**src/rtl/cache_refill_ctrl.sv**
```systemverilog
// Direct-mapped cache refill controller: serves hits in one cycle and refills whole lines over a req/gnt + rvalid memory handshake.
// Optional hit/miss statistics counters are built when the CACHE_STATS_EN macro is defined.
module cache_refill_ctrl #(
   parameter int TAG_W  = 28,
   parameter int LINE_W = 2,
   parameter int WORD_W = 2,
   parameter int DATA_W = 32
`ifdef CACHE_STATS_EN
   ,
   parameter int CNT_W  = 16
`endif
) (
   input  logic                                  clk,
   input  logic                                  rst,
   input  logic                                  hit,
   input  logic                                  miss,
   input  logic [TAG_W-1:0]                      tag_in,
   input  logic [LINE_W-1:0]                     lineid_in,
   input  logic [WORD_W-1:0]                     wordid_in,
   input  logic                                  flush,
   output logic [(1<<LINE_W)-1:0][TAG_W-1:0]     tag_ctrl,
   output logic [(1<<LINE_W)-1:0]                valid_ctrl,
   output logic [DATA_W-1:0]                     cpu_rdata,
   output logic                                  cpu_rvalid,
   output logic                                  cpu_stall,
   output logic                                  mem_req,
   output logic [31:0]                           mem_addr,
   input  logic                                  mem_gnt,
   input  logic                                  mem_rvalid,
   input  logic [DATA_W-1:0]                     mem_rdata
`ifdef CACHE_STATS_EN
   ,
   output logic [CNT_W-1:0]                      hit_count,
   output logic [CNT_W-1:0]                      miss_count
`endif
);

   localparam int LINES = 1 << LINE_W;
   localparam int WORDS = 1 << WORD_W;

   typedef enum logic [2:0] {IDLE, REQ, WAIT, COMMIT, RESP} state_t;

   state_t              state;
   logic [TAG_W-1:0]    req_tag;
   logic [LINE_W-1:0]   req_line;
   logic [WORD_W-1:0]   req_word;
   logic [WORD_W-1:0]   word_ctr;
   logic [DATA_W-1:0]   data_mem [LINES][WORDS];

   assign cpu_stall = (state != IDLE);
   assign mem_req   = (state == REQ);
   assign mem_addr  = 32'({req_tag, req_line, word_ctr});

   // Control FSM; the line becomes valid only in COMMIT, after every word has landed.
   always_ff @(posedge clk) begin
      if (rst) begin
         state      <= IDLE;
         valid_ctrl <= '0;
         tag_ctrl   <= '0;
         cpu_rvalid <= 1'b0;
         cpu_rdata  <= '0;
         word_ctr   <= '0;
         req_tag    <= '0;
         req_line   <= '0;
         req_word   <= '0;
      end else begin
         cpu_rvalid <= 1'b0;
         case (state)
            IDLE: begin
               if (flush) begin
                  valid_ctrl <= '0;
               end else if (miss) begin
                  req_tag  <= tag_in;
                  req_line <= lineid_in;
                  req_word <= wordid_in;
                  word_ctr <= '0;
                  state    <= REQ;
               end else if (hit) begin
                  cpu_rvalid <= 1'b1;
                  cpu_rdata  <= data_mem[lineid_in][wordid_in];
               end
            end
            REQ: begin
               if (mem_gnt) state <= WAIT;
            end
            WAIT: begin
               if (mem_rvalid) begin
                  if (word_ctr == WORD_W'(WORDS - 1)) begin
                     state <= COMMIT;
                  end else begin
                     word_ctr <= word_ctr + WORD_W'(1);
                     state    <= REQ;
                  end
               end
            end
            COMMIT: begin
               tag_ctrl[req_line]   <= req_tag;
               valid_ctrl[req_line] <= 1'b1;
               cpu_rvalid           <= 1'b1;
               cpu_rdata            <= data_mem[req_line][req_word];
               state                <= RESP;
            end
            RESP: begin
               state <= IDLE;
            end
            default: begin
               state <= IDLE;
            end
         endcase
      end
   end

   // Data array carries no reset; writes are gated so a reset mid-refill cannot land a late word.
   always_ff @(posedge clk) begin
      if (!rst && state == WAIT && mem_rvalid) begin
         data_mem[req_line][word_ctr] <= mem_rdata;
      end
   end

`ifdef CACHE_STATS_EN
   // Saturating counters of hits served and misses accepted; flush leaves them alone.
   always_ff @(posedge clk) begin
      if (rst) begin
         hit_count  <= '0;
         miss_count <= '0;
      end else if (state == IDLE && !flush) begin
         if (miss) begin
            if (miss_count != '1) miss_count <= miss_count + CNT_W'(1);
         end else if (hit) begin
            if (hit_count != '1) hit_count <= hit_count + CNT_W'(1);
         end
      end
   end
`endif

endmodule

```
**config.mk**
```make
export PLATFORM = ihp-sg13g2
export DESIGN_NAME = cache_refill_ctrl
export DESIGN_NICKNAME = d
export VERILOG_FILES = /design/src/rtl/cache_refill_ctrl.sv
export SDC_FILE = /design/constraint.sdc
export NUM_CORES = 1
export LEC_CHECK = 0
export ABC_AREA = 1
export BUFFER_PORTS_ARGS = -buffer_cell sg13g2_buf_2
export CORE_MARGIN = 20
export CORE_UTILIZATION = 50
export CTS_CLUSTER_DIAMETER = 50
export DETAILED_ROUTE_END_ITERATION = 16
export PLACE_DENSITY_LB_ADDON = 0.08
export SLEW_MARGIN = 5
export SYNTH_ARGS = -nofsm -noshare
export SYNTH_HDL_FRONTEND = slang
export SYNTH_SLANG_ARGS = --single-unit
```
**constraint.sdc**
```tcl
create_clock -name clk -period 1.7 [get_ports clk]
set_input_delay 0.34 -clock clk [delete_from_list [all_inputs] [get_ports clk]]
set_output_delay 0.34 -clock clk [all_outputs]
set_load 0.005 [all_outputs]
```
# == Word level (Yosys, flattened, before mapping) ==
# Memories as Yosys holds them, arrays and structs flattened. A register that Yosys moved wholly into a read port is not among the register bits.
# Index checks and enable logic that the tools add are counted.
# classes
addsub,1
order_cmp,6
n_eq_ne,12
muxes,38
bitwise,5
n_reduce_logical,14
# ops
operator,count
32-bit two-way mux,8
32-bit binary-select mux with 2-bit select,2
128-bit two-way mux,1
112-bit bitwise mux,1
32-bit demux with 2-bit select,1
32-bit case mux with 2 select lines,1
28-bit demux with 2-bit select,1
28-bit two-way mux,1
2-bit two-way mux,7
"2-bit != test, second input constant",7
3-bit two-way mux,4
3-bit case mux with 4 select lines,1
"3-bit >= comparator, second input constant",3
2-bit NOT with 3-bit output,3
4-bit case mux with 2 select lines,1
4-bit AND reduction,2
"3-bit by 2-bit equality test with 1-bit output, second input constant",2
1-bit two-way mux,5
5-bit AND reduction,1
1-bit logical AND,4
4-bit two-way mux,1
4-bit OR,1
2-bit case mux with 2 select lines,1
2-bit nonzero test,2
15 further kinds,15
# totals
regBits,186
mem_bits_rw,512
out_inout_bits,183
wordCells,89
memories,1
# memory_table
name,words,width,read_ports,rd_ports_with_merged_regs,wr,line_no,rtl
data_mem,4,128,2,1,1,48,logic [DATA_W-1:0] data_mem [LINES][WORDS];

# == Logic depth before layout (Yosys ltp) ==
# logic_depth
word_depth,8
ltp_mapped,14
mapped_depth_nobuf,11

# == Worst setup path before layout ==
# No wires, ideal clock.
# synth_path
kind,input -> register
from,in rst
to,mem data_mem[0][32] in the netlist's numbering
setup_ns,0.128
arrival_time_ns,1.219
slack_ns,0.352
cell_stages,10
path_buffers,5
path_cell_list,buf_1 inv_1 buf_8 nand3_1 buf_4 nor3_2 nand2_2 buf_16 buf_16 o21ai_1
# synth_via
elab_chain_cells,5
# synth_rtl
item,line_no,rtl
from (decl),14,"input logic rst,"
1-bit zero test,115,if (!rst && state == WAIT && mem_rvalid) begin
1-bit logical AND (2 in series),115,
1-bit two-way mux,115,
128-bit two-way mux (implied by the code),116,data_mem[req_line][word_ctr] <= mem_rdata;
to (decl),48,
# No other way between the ends.

==> flow_summary.toml <==
[timing]
hold_ws_ps = 118
drv_slew = 0
setup_viol = 0
max_freq_mhz = 648
period_needed_ps = 1540
worst_slew_pin_slew_ps = 332
worst_slack_ps = 157
finalSetupTns_ps = 0
relSlewSlack_pct = 86.8
min_period_over_period_pct = 90.8
skew_ps = 49.9
drv_fanout = 1
hold_viol_final = 0
grt_setup_unrepaired = "true"

[cells_and_area]
num_antenna_cells = 0
drive_above_1_share_pct = 14.8
syn_to_final_growth_pct = 23.2
final_util_pct = 62.3
nets = 6804
layout_commonest_cell = "nand2_1"
final_cell_mix = "nand2_1 (1,335), nand3_1 (750), o21ai_1 (742)"
fin_cells = 6813
nFillCells = 7984
fin_area_um2 = 91500

[logic_synthesis]
ys_warn_count = 1
ys_seq_area_share_pct = 46.1
synthesis.area_um2 = 74300
synth_top_flop_cell = "dfrbpq_1"
ys_ff_latch = 700
synth_area_per_cell_um2 = 14.0
syn_inst = 5301
synth.distinct_cells = 24

[setup_path]
critPathKind = "register to register"
cp.arrival_ps = 1850
critPathLaunchType = "register"
cp-end-kind = "register"
worst_ep_required_time_ps = 2010
crit_fanout = 8

[route]
postRouteAntennaNets = 0
wl_metal3_um = 83700
drc_errors = 0
metal2_length_um = 93900
wl_metal4_um = 8430
wire_per_inst_um = 27.3
drt_pass1_iterations = 6
via_count = 38550
viasPerCell = 5.66
finalWirelength_um = 186000
drtIter0Drc = 2056

[power]
powerDensity_nw_per_um2 = 548
switchingPower_mw = 9.20
power_mw = 50.1
leakage_nw = 3980
internal-power_mw = 40.9
combPwrFrac_pct = 6.8
seqPwrFrac_pct = 46.1
p_clk_share_pct = 47.1
swShare_pct = 18.3
peakVddDrop_mv = 22.0

[cts]
cts-root-buf = "buf_16"
cts_buffers = 170
clk_latency_ps = 430
cts_sinks = 700
path_clk_slew_ps = 20
cts_tree = "built"
h-tree-depth = 5
cts_buffer_depth = 4

[worst_hold_path]
hold_class = "input port to register"

[die]
nWellTaps = 0
fp.dieW_um = 426
die_h_um = 426
start_util_pct = 50.6
coreArea_um2 = 147000
die_area_um2 = 181000
io_pins = 254
rows = 101

[placement]
dp_hpwl_um = 144000
postPlaceCellArea_um2 = 81700
port_buffers = 253
place_ws_ps = -68.2
place.gp.congestion = 0.523
dp_cells = 6535

[grt]
grt_use_metal4_pct = 0.295
grt_overflow = 0
grtUsagemetal2_pct = 31.0
grt_max_degree = 17
grt_pass1_vias = 37562
grt_busiest_layer = "Metal2"
grt_pass1_wl_um = 275000
use_metal3_pct = 21.2
antenna_found_initial = 1
grt_util_all_layers_pct = 12.9

[status]
violations = "fanout limit"
status = "finished, violations left"

[flow_run]
drv_cap = 0
==> synth_stat cells (4+ instances only) <==
cell type | number | area share [%]
nand3_1 | 750 | 9.2
buf_16 | 50 | 3.1
o21ai_1 | 742 | 9.1
buf_1 | 130 | 1.3
nand2b_1 | 56 | 0.68
dfrbpq_1 | 700 | 46
nor2_1 | 45 | 0.44
inv_1 | 617 | 4.5
nand2_2 | 232 | 3.4
a22oi_1 | 6 | 0.088
nand2_1 | 1338 | 13
buf_2 | 150 | 1.8
a21oi_1 | 247 | 3.0
buf_8 | 25 | 0.79
nor2b_1 | 79 | 0.96
inv_2 | 4 | 0.039
buf_4 | 116 | 2.3
==> critical path, cell delays in order (launching register included) <==
cell and delay [ps]:
dfrbpq_1 260, buf_8 130, buf_8 110, buf_2 160, buf_1 230, nand3_1 130, nand3_1 70, nand3_1 120
nand2_1 60, nand2_1 50, nand2_1 40, nor2b_1 30, nor2b_1 40
==> state kept, by name (all words and copies together), names as in the netlist, named ones only <==
register    cells
cpu_rdata      32
cpu_rvalid      1
data_mem      512
req_line        2
req_tag        28
req_word        2
state           3
tag_ctrl      112
valid_ctrl      4
word_ctr        2
==> worst paths after layout <==
check,cells past startpoint,endpoint,startpoint,slack [ps]
worst max-delay path,12,cpu_rdata[9],register,160
worst max register to register,12,cpu_rdata[9],register,160
worst min-delay path,3,req_tag[20],tag_in[20],120
worst min register to register,2,tag_ctrl[103],tag_ctrl[103],280
==> layout make-up <==
| type | count | area (um^2) | share of cell area (%) |
|---|---|---|---|
| timing repair buffer | 1032 | 9730 | 10.6 |
| tie | 700 | 5080 | 5.55 |
| inverter | 622 | 3400 | 3.71 |
| clock buffer | 202 | 8880 | 9.70 |
| clock inverter | 50 | 370 | 0.404 |
| multi-input combinational | 3507 | 29800 | 32.5 |
| sequential | 700 | 34300 | 37.5 |
==> power by group through the flow <==
stage          combinational [mW]  clock, mW  sequential, mW
6_report                     3.42       23.6            23.1
5_1_grt                      3.78       24.4            23.2
4_1_cts                      3.32       23.7            23.1
3_5_place_dp                 3.27          0            23.3
3_3_place_gp                 3.24          0            23.3
2_1_floorplan                2.27          0            23.2
==> logic make-up after synthesis <==
logic type / Yosys count / synth area share (%)
AO/OA/AOI/OAI: 995 / 12.2
buffers and inverters: 1093 / 13.8
flip-flops: 700 / 46.1
other: 1 / 0.00977
AND/OR/NAND/NOR: 2512 / 27.9
==> repair_timing <==
action	in CTS	in global routing
endpoints found under the hold margin	16	9
hold buffers	16	9
setup endpoints to repair	1	68
setup buffers	1	0
gates resized for setup	0	44
gates cloned	0	0
==> layer usage <==
layer / vias to the layer above / share of wire, %
Metal5: - / 0.15
Metal4: 28 / 4.5
Metal3: 1177 / 45
Metal2: 17652 / 50
Metal1: 19693 / -
Power figures use the tool's default switching activity.
